===== src/rtl/fpcvt_pkg.sv =====
// Shared float-code / linear-sample layout for the fp encode and decode paths.
// Code layout: [7] sign, [6:4] exponent, [3:0] significand.
// Magnitude = significand << exponent (max 15 << 7 = 1920, fits 11 bits).
package fpcvt_pkg;

  localparam int unsigned CODE_W   = 8;
  localparam int unsigned LIN_W    = 12;
  localparam int unsigned MAG_W    = 11;
  localparam int unsigned EXP_W    = 3;
  localparam int unsigned SIG_W    = 4;
  localparam int unsigned SIGN_BIT = 7;
  localparam int unsigned EXP_LSB  = 4;
  localparam int unsigned SIG_LSB  = 0;

  // Payload held in the first pipeline stage
  typedef struct packed {
    logic             last;
    logic             sign;
    logic [MAG_W-1:0] mag;
  } s1_payload_t;

  // Sign-magnitude to two's complement; a zero magnitude stays 0 whatever the sign
  function automatic logic [LIN_W-1:0] apply_sign(input logic sign,
                                                  input logic [MAG_W-1:0] mag);
    logic [LIN_W-1:0] ext;
    ext = {1'b0, mag};
    return sign ? LIN_W'(-ext) : ext;
  endfunction

endpackage


===== src/rtl/fp_expand.sv =====
// Combinational float code to sign + magnitude expansion.
// Ports:
//   code_i  float code
//   sign_o  sign bit of the code
//   mag_o   significand << exponent
module fp_expand
  import fpcvt_pkg::*;
(
  input  logic [CODE_W-1:0] code_i,
  output logic              sign_o,
  output logic [MAG_W-1:0]  mag_o
);

  assign sign_o = code_i[SIGN_BIT];
  assign mag_o  = MAG_W'(code_i[SIG_LSB +: SIG_W]) << code_i[EXP_LSB +: EXP_W];

endmodule


===== src/rtl/fp_decode_stream.sv =====
// Streaming float-code to 12-bit linear decoder, 2-stage valid/ready pipeline.
// Optional per-frame peak/count statistics enabled by macro FP_DEC_PEAK_EN.
// Ports:
//   clk, rst                  clock, synchronous active-high reset
//   in_code/in_valid/in_last  input stream, in_ready back-pressure
//   out_lin/out_valid/out_last output stream, out_ready back-pressure
//   pk_mag/pk_count/pk_valid  completed-frame statistics (FP_DEC_PEAK_EN only)
module fp_decode_stream
  import fpcvt_pkg::*;
#(
  parameter int unsigned CNT_W = 16
) (
  input  logic              clk,
  input  logic              rst,
  input  logic [CODE_W-1:0] in_code,
  input  logic              in_valid,
  input  logic              in_last,
  output logic              in_ready,
  output logic [LIN_W-1:0]  out_lin,
  output logic              out_valid,
  output logic              out_last,
`ifdef FP_DEC_PEAK_EN
  output logic [MAG_W-1:0]  pk_mag,
  output logic [CNT_W-1:0]  pk_count,
  output logic              pk_valid,
`endif
  input  logic              out_ready
);

  if (CNT_W == 0) begin : g_cnt_w_bad
    $error("CNT_W must be at least 1");
  end

  logic             exp_sign;
  logic [MAG_W-1:0] exp_mag;

  fp_expand u_expand (
    .code_i (in_code),
    .sign_o (exp_sign),
    .mag_o  (exp_mag)
  );

  s1_payload_t      s1_q, s1_d;
  logic             s1_valid_q, s1_valid_d;
  logic [LIN_W-1:0] out_lin_q, out_lin_d;
  logic             out_valid_q, out_valid_d;
  logic             out_last_q, out_last_d;
  logic             s1_adv;

  // S1 may move forward when S2 is empty or being drained this cycle
  assign s1_adv   = !out_valid_q || out_ready;
  assign in_ready = !rst && (!s1_valid_q || s1_adv);

  assign out_lin   = out_lin_q;
  assign out_valid = out_valid_q;
  assign out_last  = out_last_q;

  // Pipeline next-state
  always_comb begin
    s1_d        = s1_q;
    s1_valid_d  = s1_valid_q;
    out_lin_d   = out_lin_q;
    out_valid_d = out_valid_q;
    out_last_d  = out_last_q;
    if (s1_adv) begin
      out_valid_d = s1_valid_q;
      if (s1_valid_q) begin
        out_lin_d  = apply_sign(s1_q.sign, s1_q.mag);
        out_last_d = s1_q.last;
      end
    end
    if (in_ready) begin
      s1_valid_d = in_valid;
      if (in_valid) begin
        s1_d = '{last: in_last, sign: exp_sign, mag: exp_mag};
      end
    end
  end

  // Pipeline registers
  always_ff @(posedge clk) begin
    if (rst) begin
      s1_q        <= '0;
      s1_valid_q  <= 1'b0;
      out_lin_q   <= '0;
      out_valid_q <= 1'b0;
      out_last_q  <= 1'b0;
    end else begin
      s1_q        <= s1_d;
      s1_valid_q  <= s1_valid_d;
      out_lin_q   <= out_lin_d;
      out_valid_q <= out_valid_d;
      out_last_q  <= out_last_d;
    end
  end

`ifdef FP_DEC_PEAK_EN
  logic [MAG_W-1:0] peak_q, peak_d;
  logic [CNT_W-1:0] cnt_q, cnt_d;
  logic [MAG_W-1:0] pk_mag_q, pk_mag_d;
  logic [CNT_W-1:0] pk_count_q, pk_count_d;
  logic             pk_valid_q, pk_valid_d;
  logic             out_hs;
  logic [MAG_W-1:0] cur_mag;
  logic [MAG_W-1:0] peak_new;
  logic [CNT_W-1:0] cnt_new;

  assign out_hs   = out_valid_q && out_ready;
  assign cur_mag  = out_lin_q[LIN_W-1] ? MAG_W'(-out_lin_q) : MAG_W'(out_lin_q);
  assign peak_new = (cur_mag > peak_q) ? cur_mag : peak_q;
  assign cnt_new  = (cnt_q == {CNT_W{1'b1}}) ? cnt_q : cnt_q + CNT_W'(1);

  assign pk_mag   = pk_mag_q;
  assign pk_count = pk_count_q;
  assign pk_valid = pk_valid_q;

  // Frame statistics; a last-sample handshake publishes and restarts them
  always_comb begin
    peak_d     = peak_q;
    cnt_d      = cnt_q;
    pk_mag_d   = pk_mag_q;
    pk_count_d = pk_count_q;
    pk_valid_d = 1'b0;
    if (out_hs) begin
      if (out_last_q) begin
        pk_mag_d   = peak_new;
        pk_count_d = cnt_new;
        pk_valid_d = 1'b1;
        peak_d     = '0;
        cnt_d      = '0;
      end else begin
        peak_d = peak_new;
        cnt_d  = cnt_new;
      end
    end
  end

  always_ff @(posedge clk) begin
    if (rst) begin
      peak_q     <= '0;
      cnt_q      <= '0;
      pk_mag_q   <= '0;
      pk_count_q <= '0;
      pk_valid_q <= 1'b0;
    end else begin
      peak_q     <= peak_d;
      cnt_q      <= cnt_d;
      pk_mag_q   <= pk_mag_d;
      pk_count_q <= pk_count_d;
      pk_valid_q <= pk_valid_d;
    end
  end
`endif

endmodule


===== config.mk =====
export PLATFORM = ihp-sg13g2
export DESIGN_NAME = fp_decode_stream
export DESIGN_NICKNAME = d
export VERILOG_FILES = /design/src/rtl/fpcvt_pkg.sv /design/src/rtl/fp_expand.sv /design/src/rtl/fp_decode_stream.sv
export SDC_FILE = /design/constraint.sdc
export NUM_CORES = 1
export LEC_CHECK = 0
export BUFFER_PORTS_ARGS = -buffer_cell sg13g2_buf_4
export CAP_MARGIN = 20
export CORE_UTILIZATION = 52
export CTS_BUF_LIST = sg13g2_buf_8
export DETAILED_ROUTE_END_ITERATION = 16
export HOLD_SLACK_MARGIN = 0.12
export MAX_ROUTING_LAYER = Metal4
export PLACE_DENSITY_LB_ADDON = 0.05
export RECOVER_POWER = 100
export SLEW_MARGIN = 15
export SYNTH_ARGS = -nofsm -noshare
export SYNTH_HDL_FRONTEND = slang
export SYNTH_SLANG_ARGS = --single-unit

===== constraint.sdc =====
create_clock -name clk -period 1 [get_ports clk]
set_input_delay 0.1 -clock clk [delete_from_list [all_inputs] [get_ports clk]]
set_output_delay 0.1 -clock clk [all_outputs]
set_load 0.03 [all_outputs]

==> metrics.md, run 1 <==
| Metric | Value |
|---|---|
| Post-route cell area | `0.00374 mm^2` |
| DR WL/cell | `20.8 um` |
| Die X | `110 um` |
| Syn Inst Count | `183` |
| Total track usage | `9.21%` |
| Detail Route Metal4 WL | `36 um` |
| Startpoint Class | `flop` |
| Num tapcells | `0` |
| Htree depth | `2` |
| Initial antenna violation count | `0` |
| Clk sinks | `28` |
| DR vias/cell | `5.55` |
| Primary FF master, synth | `dfrbpq_1` |
| Seq/Total Area, Yosys | `46.7%` |
| Cts bufs inserted | `5` |
| Post-synth top area cell | `dfrbpq_1` |
| Slew margin rel. | `92.2%` |
| RSZ-0062 raised after global routing | `true` |
| Worst-Margin Slew | `196 ps` |
| HPWL Detailed | `4270 um` |
| CP endpoint kind | `flop` |
| CP Data Required Time | `1030 ps` |
| Area after DPL | `0.00363 mm^2` |
| DIE AREA | `0.0121 mm^2` |
| Min Tclk post-route | `968 ps` |
| Final Hold Violating Endpoints | `0` |
| Rows | `19` |
| Arr. time, crit path | `1000 ps` |
| Hold depth | `3` |
| Crit Path Class | `flop to flop` |
| Maxcap violations | `0` |
| Clock skew | `0.538 ps` |
| IR drop worst, VDD | `4810 uV` |
| Worst Path Max Fanout | `7` |
| Dominant cells by area after synthesis | `dfrbpq_1 47%, mux2_1 5.6%, a21oi_1 5.3%` |
| Period utilisation layout | `96.8%` |
| Share of post-route cells with drive strength above 1 | `12.7%` |
| Clock insertion delay at the later pin of the skew report | `140 ps` |
| First-pass GRT wire length | `8960 um` |
| Hold Startpoint | `in_valid` |
| Largest net degree at the start of global routing | `9` |
| Top-count cell post-synth | `dfrbpq_1` |
| Starting Density | `54.6%` |
| CTS max path bufs | `2` |
| DRC | `0` |
| R2r setup slk | `30 ps` |
| GRT Residual Overflow | `0` |
| Worst Hold End | `s1_valid_q` |
| CTS tree | `built` |
| Max Slew Vio Count | `0` |
| Reg2reg path depth | `5` |
| Leak | `116 nW` |
| Final WL | `5410 um` |
| DRT iter0 DRCs | `76` |
| PortBufs | `27` |
| Pins over their fanout limit | `0` |
| Root Buffer | `buf_8` |
| Drt pass-1 iters | `3` |
| Vias | `1,442` |
| Worst r2r dst | `out_lin[8]` |
| Mean Syn Cell Area | `16.1 um^2` |
| Synthesized cell area | `0.00294 mm^2` |
| DR WL Metal3 | `2300 um` |
| Final setup vio count | `0` |
| Die Ht | `110 um` |
| Final Wtd Congestion | `0.631` |
| Clock transition at path regs | `30 ps` |
| Placed cell count | `246` |
| Layout net count | `275` |
| Most frequent cells after synthesis | `28 x dfrbpq_1, 21 x nand2_1, 17 x a21oi_1` |
| Fill count | `290` |
| Area growth syn-to-layout | `27.3%` |
| Max Used Layer | `Metal4` |
| PD cells | `674 mW/mm^2` |
| I/O pin count | `28` |
| Share of the synthesized area in the top cell type | `46.7%` |
| R2R Path Start | `s1_q[0]` |
| YS warnings | `1` |
| Library cells used by synthesis | `30` |
| Number of synthesized register bits | `28` |
| Min-Delay Path Class | `input port to flop` |
| ANT cells | `0` |
| Status | `completed` |
| Vias in the first global route | `1,497` |
| Routed Metal2 length | `3070 um` |
| Core footprint | `0.00538 mm^2` |
| Post-Layout Cell Count | `260` |
| Fmax | `1030 MHz` |
| Antenna-violating nets left | `0` |
## metrics by stage
step                      power [mW]  setup TNS, ps  setup slack, ps  util (%)  hold slack [ps]
after floorplan                 1.79              0             24.1         -              196
after global placement          1.90              0             28.2      67.4              257
after detailed placement        1.91              0             3.88      67.4              265
after CTS                       2.54              0             19.3      70.5              126
after global routing            2.62           -105            -25.6      69.5              142
final                           2.52              0             31.7      69.5              132
## critical path: stages, from the launching register on
cell and delay (ps):
dfrbpq_1 170, or4_1 220, buf_8 90, o21ai_1 120
and4_1 180, or3_1 70
## power breakdown
group | switching (mW) | internal [mW] | total, mW
registers | 0.0197 | 1.57 | 1.59
clock network | 0.252 | 0.369 | 0.621
logic | 0.166 | 0.138 | 0.304
total | 0.438 | 2.08 | 2.52
## flip-flops by register name (all words and copies together) (netlist names)
name	count
out_last	1
out_lin	12
out_valid	1
s1_q	13
s1_valid_q	1
## routing by layer
layer	GRT usage, %	vias to the layer above
Metal2	17.8	641
Metal3	9.69	10
Metal4	0	0
Metal5	-	-
Metal1	-	791
## placed cells by master, fill, tap and decap left out, types with 2 or more instances in the layout
master	Yosys	routed
a21oi_1	17	16
and2_1	2	2
and3_1	3	3
and4_1	2	2
buf_1	6	36
buf_2	8	7
buf_4	1	12
buf_8	0	8
dfrbpq_1	28	27
dlygate4sd3_1	0	2
inv_1	8	8
mux2_1	9	9
nand2_1	21	20
nand2b_1	4	3
nand3_1	9	9
nand3b_1	8	8
nand4_1	6	6
nor2_1	6	6
nor2b_1	4	4
nor3_1	6	6
nor4_1	2	2
o21ai_1	12	12
or2_1	2	2
or3_1	2	2
or4_1	6	6
tiehi	1	28
xnor2_1	5	5
## how the worst max path moves through the flow
stage | depth (start not counted) | from | slack, ps | endpoint
floorplan | 6 | out_valid | 20 | s1_q[6]
global placement | 4 | s1_q[0] | 30 | out_lin[8]
detailed placement | 4 | s1_q[0] | 4 | out_lin[8]
CTS | 5 | s1_q[3] | 20 | out_lin[8]
global route | 5 | s1_q[0] | -30 | out_lin[8]
finish | 5 | s1_q[0] | 30 | out_lin[8]
## timing repair
action	4_1_cts	5_1_grt
endpoints found under the hold margin	4	0
setup endpoints to repair	2	18
pin swaps	1	15
hold buffers	2	0
resized for setup	1	7
setup buffers	1	6
## kinds of logic after synthesis
family                 share of synthesized area [%]
AO/OA/AOI/OAI                                   10.3
XOR/XNOR                                        2.47
buffers and inverters                           5.93
flip-flops                                      46.7
multiplexers                                    5.56
other                                          0.247
AND/OR/NAND/NOR                                 28.8
## layout make-up
cell class | instances | area [um^2] | area share (%)
Multi-Input combinational cell | 131 | 1400 | 37.4
Sequential cell | 28 | 1370 | 36.7
Timing Repair Buffer | 60 | 602 | 16.1
Tie cell | 28 | 203 | 5.43
Clock buffer | 5 | 118 | 3.15
Inverter | 8 | 43.5 | 1.16
No activity file was read; power rests on OpenSTA's default activity.
==> run 2, diff against run 1 <==
Settings changed: MAX_ROUTING_LAYER Metal4 to not set.
==> run 2 against run 1 <==
Against the previous run:
- fmax is essentially flat
- die area is the same
- sequential share of layout area unchanged
- setup slack hardly changed
- largest cell class unchanged
- design area unchanged
- total power fell by 0.10%
- critical path depth did not move
- highest routed layer unchanged
==> metrics.md, run 2 (synthesized netlist as in run 1, its figures left out) <==
| Metric | Value |
|---|---|
| Clock transition at path regs | `30 ps` |
| PD cells | `673 mW/mm^2` |
| Clock insertion delay at the later pin of the skew report | `140 ps` |
| Layout net count | `275` |
| Status | `completed` |
| CTS max path bufs | `2` |
| R2r setup slk | `30 ps` |
| Reg2reg path depth | `5` |
| DRC | `0` |
| First-pass GRT wire length | `8900 um` |
| Antenna-violating nets left | `0` |
| Total track usage | `6.58%` |
| IR drop worst, VDD | `4840 uV` |
| Most flops, register | `s1_q` |
| Clock skew | `0.507 ps` |
| Max reg flops | `13` |
| Vias in the first global route | `1,491` |
| Commonest non-fill, non-tap cell in the layout | `buf_1` |
| Worst Path Max Fanout | `7` |
| Area growth syn-to-layout | `27.3%` |
| FF+latch area | `0.00137 mm^2` |
| Maxcap violations | `0` |
| DIE AREA | `0.0121 mm^2` |
| Pins over their fanout limit | `0` |
| Startpoint Class | `flop` |
| PortBufs | `27` |
| Setup TNS | `0 ps` |
| Multi-input gate area | `0.00140 mm^2` |
| Cts bufs inserted | `5` |
| Slew margin rel. | `92.7%` |
| Root Buffer | `buf_8` |
| Largest net degree at the start of global routing | `9` |
| Die Ht | `110 um` |
| Leak | `116 nW` |
| Vias | `1,442` |
| ANT cells | `0` |
| Starting Density | `54.6%` |
| Min-Delay Path Class | `input port to flop` |
| Crit Path Class | `flop to flop` |
| CP Data Required Time | `1030 ps` |
| Share of post-route cells with drive strength above 1 | `12.7%` |
| RSZ-0062 raised after global routing | `true` |
| Worst Hold End | `s1_valid_q` |
| GRT Residual Overflow | `0` |
| Post-Layout Cell Count | `260` |
| Rows | `19` |
| Critical-path cell list | `or4_1 -> buf_8 -> o21ai_1 -> and4_1 -> or3_1` |
| Worst-Margin Slew | `182 ps` |
| Num tapcells | `0` |
| Clk sinks | `28` |
| DR WL/cell | `20.9 um` |
| Final WL | `5430 um` |
| Routed Metal2 length | `3080 um` |
| Final Hold Violating Endpoints | `0` |
| Hold Startpoint | `in_valid` |
| Arr. time, crit path | `1000 ps` |
| Commonest non-fill, non-tap cells in the layout | `36 x buf_1, 28 x tiehi, 27 x dfrbpq_1` |
| Max Slew Vio Count | `0` |
| Final setup vio count | `0` |
| Initial antenna violation count | `0` |
| Drt pass-1 iters | `4` |
| Crit-path slowest cell | `or4_1` |
| Period utilisation layout | `96.8%` |
| Critical path buffers and inverters | `1` |
| Min Tclk post-route | `968 ps` |
| CP endpoint kind | `flop` |
| Worst r2r dst | `out_lin[8]` |
| R2R Path Start | `s1_q[0]` |
| Detail Route Metal4 WL | `73 um` |
| Final Wtd Congestion | `0.508` |
| DR WL Metal3 | `2280 um` |
| Crit path max-delay family | `simple AND/OR/NAND/NOR gates` |
| Max stage delay on crit path | `220 ps` |
| Die X | `110 um` |
| I/O pin count | `28` |
| CTS tree | `built` |
| Htree depth | `2` |
| DR vias/cell | `5.55` |
| Fill count | `291` |
| HPWL Detailed | `4270 um` |
| Fmax | `1030 MHz` |
| DRT iter0 DRCs | `55` |
| Placed cell count | `246` |
| Hold depth | `3` |
| Core footprint | `0.00538 mm^2` |
-- run 2: worst max path at each step --
stage | end | start | slack (ps) | cells after the start
after global routing | out_lin[8] | s1_q[0] | -20 | 5
after detailed placement | out_lin[8] | s1_q[0] | 4 | 4
after CTS | out_lin[8] | s1_q[3] | 20 | 5
after global placement | out_lin[8] | s1_q[0] | 30 | 4
after floorplan | s1_q[6] | out_valid | 20 | 6
final | out_lin[8] | s1_q[0] | 30 | 5
-- run 2: through the flow --
stage	hold slack, ps	power (mW)	area (um^2)	util (%)	setup slack (ps)
3_3_place_gp	257	1.90	3630	67.4	28.2
3_5_place_dp	265	1.91	3630	67.4	3.88
4_1_cts	126	2.54	3790	70.5	19.3
2_1_floorplan	196	1.79	3130	-	24.1
5_1_grt	142	2.61	3740	69.5	-24.1
6_report	134	2.52	3740	69.5	32.0
-- run 2: repair_timing --
| item | in CTS | in global routing |
|---|---|---|
| setup endpoints to repair | 2 | 19 |
| endpoints found under the hold margin | 4 | 0 |
| setup buffers | 1 | 6 |
| gates cloned | 0 | 0 |
| resized for setup | 1 | 7 |
| pin swaps | 1 | 15 |
| hold buffers | 2 | 0 |
-- run 2: worst reg2reg max path: cells and delay by family, from the launching register on --
family	cells	stage delay [ps]
and+or+nand+nor	3	470
DFF	1	170
AOI/OAI and AO/OA	1	120
buffers and inverters	1	90
-- run 2: power by group --
part           total (mW)  switching, mW  internal, mW
clock               0.619          0.249         0.369
sequential           1.59         0.0199          1.57
combinational       0.304          0.166         0.138
total                2.52          0.435          2.08
-- run 2: layer usage --
layer	GRT usage, %	share of wire [%]	up-vias
Metal4	0	1.3	0
Metal2	17.6	57	639
Metal3	9.75	42	13
Metal1	-	-	790
Metal5	0	0	-
-- run 2: area by class of cell --
class | count | share of cell area (%)
tie cells | 28 | 5.43
clock buffers | 5 | 3.15
flip-flops and latches | 28 | 36.7
inverters | 8 | 1.16
repair buffers | 60 | 16.1
multi-input cells | 131 | 37.4
==> run 3, diff against run 2 <==
Settings changed: CORE_UTILIZATION 52 to 58.
Clock period 1 ns to 0.9 ns, I/O delays scaled along.
==> run 3 against run 2 <==
Against the previous run:
- the run now ends with negative setup slack unresolved
- combinational power grew 24%
- highest routed layer unchanged
- via count grew 6.9%
- non-clock buffer count grew 14
- utilization grew 12 points
- total power grew 14%
- clock power grew 16%
- routed wire length grew 1.1%
- critical path type unchanged
- cell count grew 6.2%
- die area shrank 7.1%
- sequential power grew 11%
- hold slack lost 1.1 ps
==> metrics.md, run 3 (synthesized netlist as in run 1, its figures left out) <==
| Metric | Value |
|---|---|
| IR drop worst, VDD | `7020 uV` |
| Most flops, register | `s1_q` |
| First-pass GRT wire length | `8930 um` |
| DRT iter0 DRCs | `179` |
| CP endpoint kind | `flop` |
| Core footprint | `0.00480 mm^2` |
| DR vias/cell | `5.58` |
| Final Wtd Congestion | `0.501` |
| PortBufs | `27` |
| CP Data Required Time | `930 ps` |
| I/O pin count | `28` |
| R2R Path Start | `s1_q[2]` |
| Leak | `80.7 nW` |
| Worst-Margin Slew | `197 ps` |
| Htree depth | `2` |
| Placed cell count | `253` |
| Critical path buffers and inverters | `1` |
| DR WL/cell | `19.9 um` |
| CTS max path bufs | `2` |
| Num tapcells | `0` |
| HPWL Detailed | `4240 um` |
| Max stage delay on crit path | `260 ps` |
| Final Hold Violating Endpoints | `0` |
| DIE AREA | `0.0113 mm^2` |
| Fmax | `962 MHz` |
| Crit Path Class | `flop to flop` |
| Largest net degree at the start of global routing | `9` |
| DRC | `0` |
| Final WL | `5490 um` |
| Max Slew Vio Count | `0` |
| Slew margin rel. | `92.1%` |
| Setup TNS | `-846 ps` |
| Die Ht | `106 um` |
| Final Core Density | `81.9%` |
| Share of post-route cells with drive strength above 1 | `14.9%` |
| Post-route cell area | `0.00393 mm^2` |
| Fill count | `209` |
| Crit path max-delay family | `simple AND/OR/NAND/NOR gates` |
| Period utilisation layout | `115%` |
| Starting Density | `61.2%` |
| Post-Layout Cell Count | `276` |
| Clock skew | `3.07 ps` |
| Pins over their fanout limit | `0` |
| Clk sinks | `28` |
| Commonest non-fill, non-tap cells in the layout | `46 x buf_1, 28 x tiehi, 24 x dfrbpq_1` |
| ANT cells | `0` |
| Startpoint Class | `flop` |
| Final setup vio count | `12` |
| Vias | `1,541` |
| Min Tclk post-route | `1040 ps` |
| Rows | `18` |
| Worst Path Max Fanout | `5` |
| Total track usage | `7.03%` |
| CTS tree | `built` |
| PD cells | `728 mW/mm^2` |
| Area after DPL | `0.00369 mm^2` |
| Min-Delay Path Class | `input port to flop` |
| Clock transition at path regs | `30 ps` |
| Layout net count | `289` |
| Area growth syn-to-layout | `33.8%` |
| Setup ws final | `-139 ps` |
| Crit-path slowest cell | `or4_1` |
| Clock insertion delay at the later pin of the skew report | `140 ps` |
| Max reg flops | `13` |
| Status | `complete, but fails checks` |
| Failing checks | `negative setup slack` |
| GRT Residual Overflow | `0` |
| RSZ-0062 raised after global routing | `true` |
| Drt pass-1 iters | `4` |
| Die X | `106 um` |
| Maxcap violations | `0` |
| Root Buffer | `buf_8` |
| Vias in the first global route | `1,518` |
| Arr. time, crit path | `1070 ps` |
| Initial antenna violation count | `0` |
| Antenna-violating nets left | `0` |
| Cts bufs inserted | `5` |
| Critical-path cell list | `or4_1 -> buf_8 -> o21ai_1 -> and4_1 -> or3_1` |
| Beginning of the critical path | `s1_q[2]` |
| Final hold slack | `133 ps` |
| Hold Startpoint | `in_valid` |
| Commonest non-fill, non-tap cell in the layout | `buf_1` |
[run 3: stage by stage]
stage	setup WS, ps	power (mW)
after CTS	-85.7	2.86
after floorplan	-16.7	2.00
after global placement	-54.9	2.12
final	-139	2.86
after detailed placement	-104	2.13
after global routing	-186	2.96
[run 3: layout make-up]
cell class	instances	area, um^2	share of cell area [%]
Tie cell	28	203	5.17
Timing Repair Buffer	74	767	19.5
Clock buffer	5	118	3.00
Clock inverter	2	10.9	0.277
Multi-Input combinational cell	131	1410	35.9
Inverter	8	43.5	1.11
Sequential cell	28	1380	35.1
[run 3: repair_timing]
action	4_1_cts	5_1_grt
hold buffers	3	0
resized for setup	3	12
pin swaps	5	18
endpoints found under the hold margin	5	0
setup buffers	2	11
setup endpoints to repair	9	22
[run 3: worst reg2reg max path, delay by kind of cell, from the launching register on]
kind | cells | stage delay (ps)
AOI/OAI and AO/OA | 1 | 130
buffers and inverters | 1 | 110
DFF | 1 | 190
and+or+nand+nor | 3 | 500
[run 3: layer usage]
layer	part of all wire [%]	wire, um	global-route usage (%)	vias to the layer above
Metal1	-	-	-	825
Metal2	53	2900	18.5	664
Metal3	42	2290	10.6	52
Metal4	5.3	291	0	0
Metal5	0	0	0	-
[run 3: worst paths after layout]
check / endpoint / cells past startpoint / slack [ps]
worst min-delay path: s1_valid_q / 3 / 130
worst max-delay path: out_lin[8] / 5 / -140
worst min register to register: s1_q[12] / 2 / 290
worst max register to register: out_lin[8] / 5 / -140
[run 3: where the power goes]
part	internal [mW]	switching, mW
Sequential	1.75	0.0182
Combinational	0.181	0.197
Clock	0.418	0.299
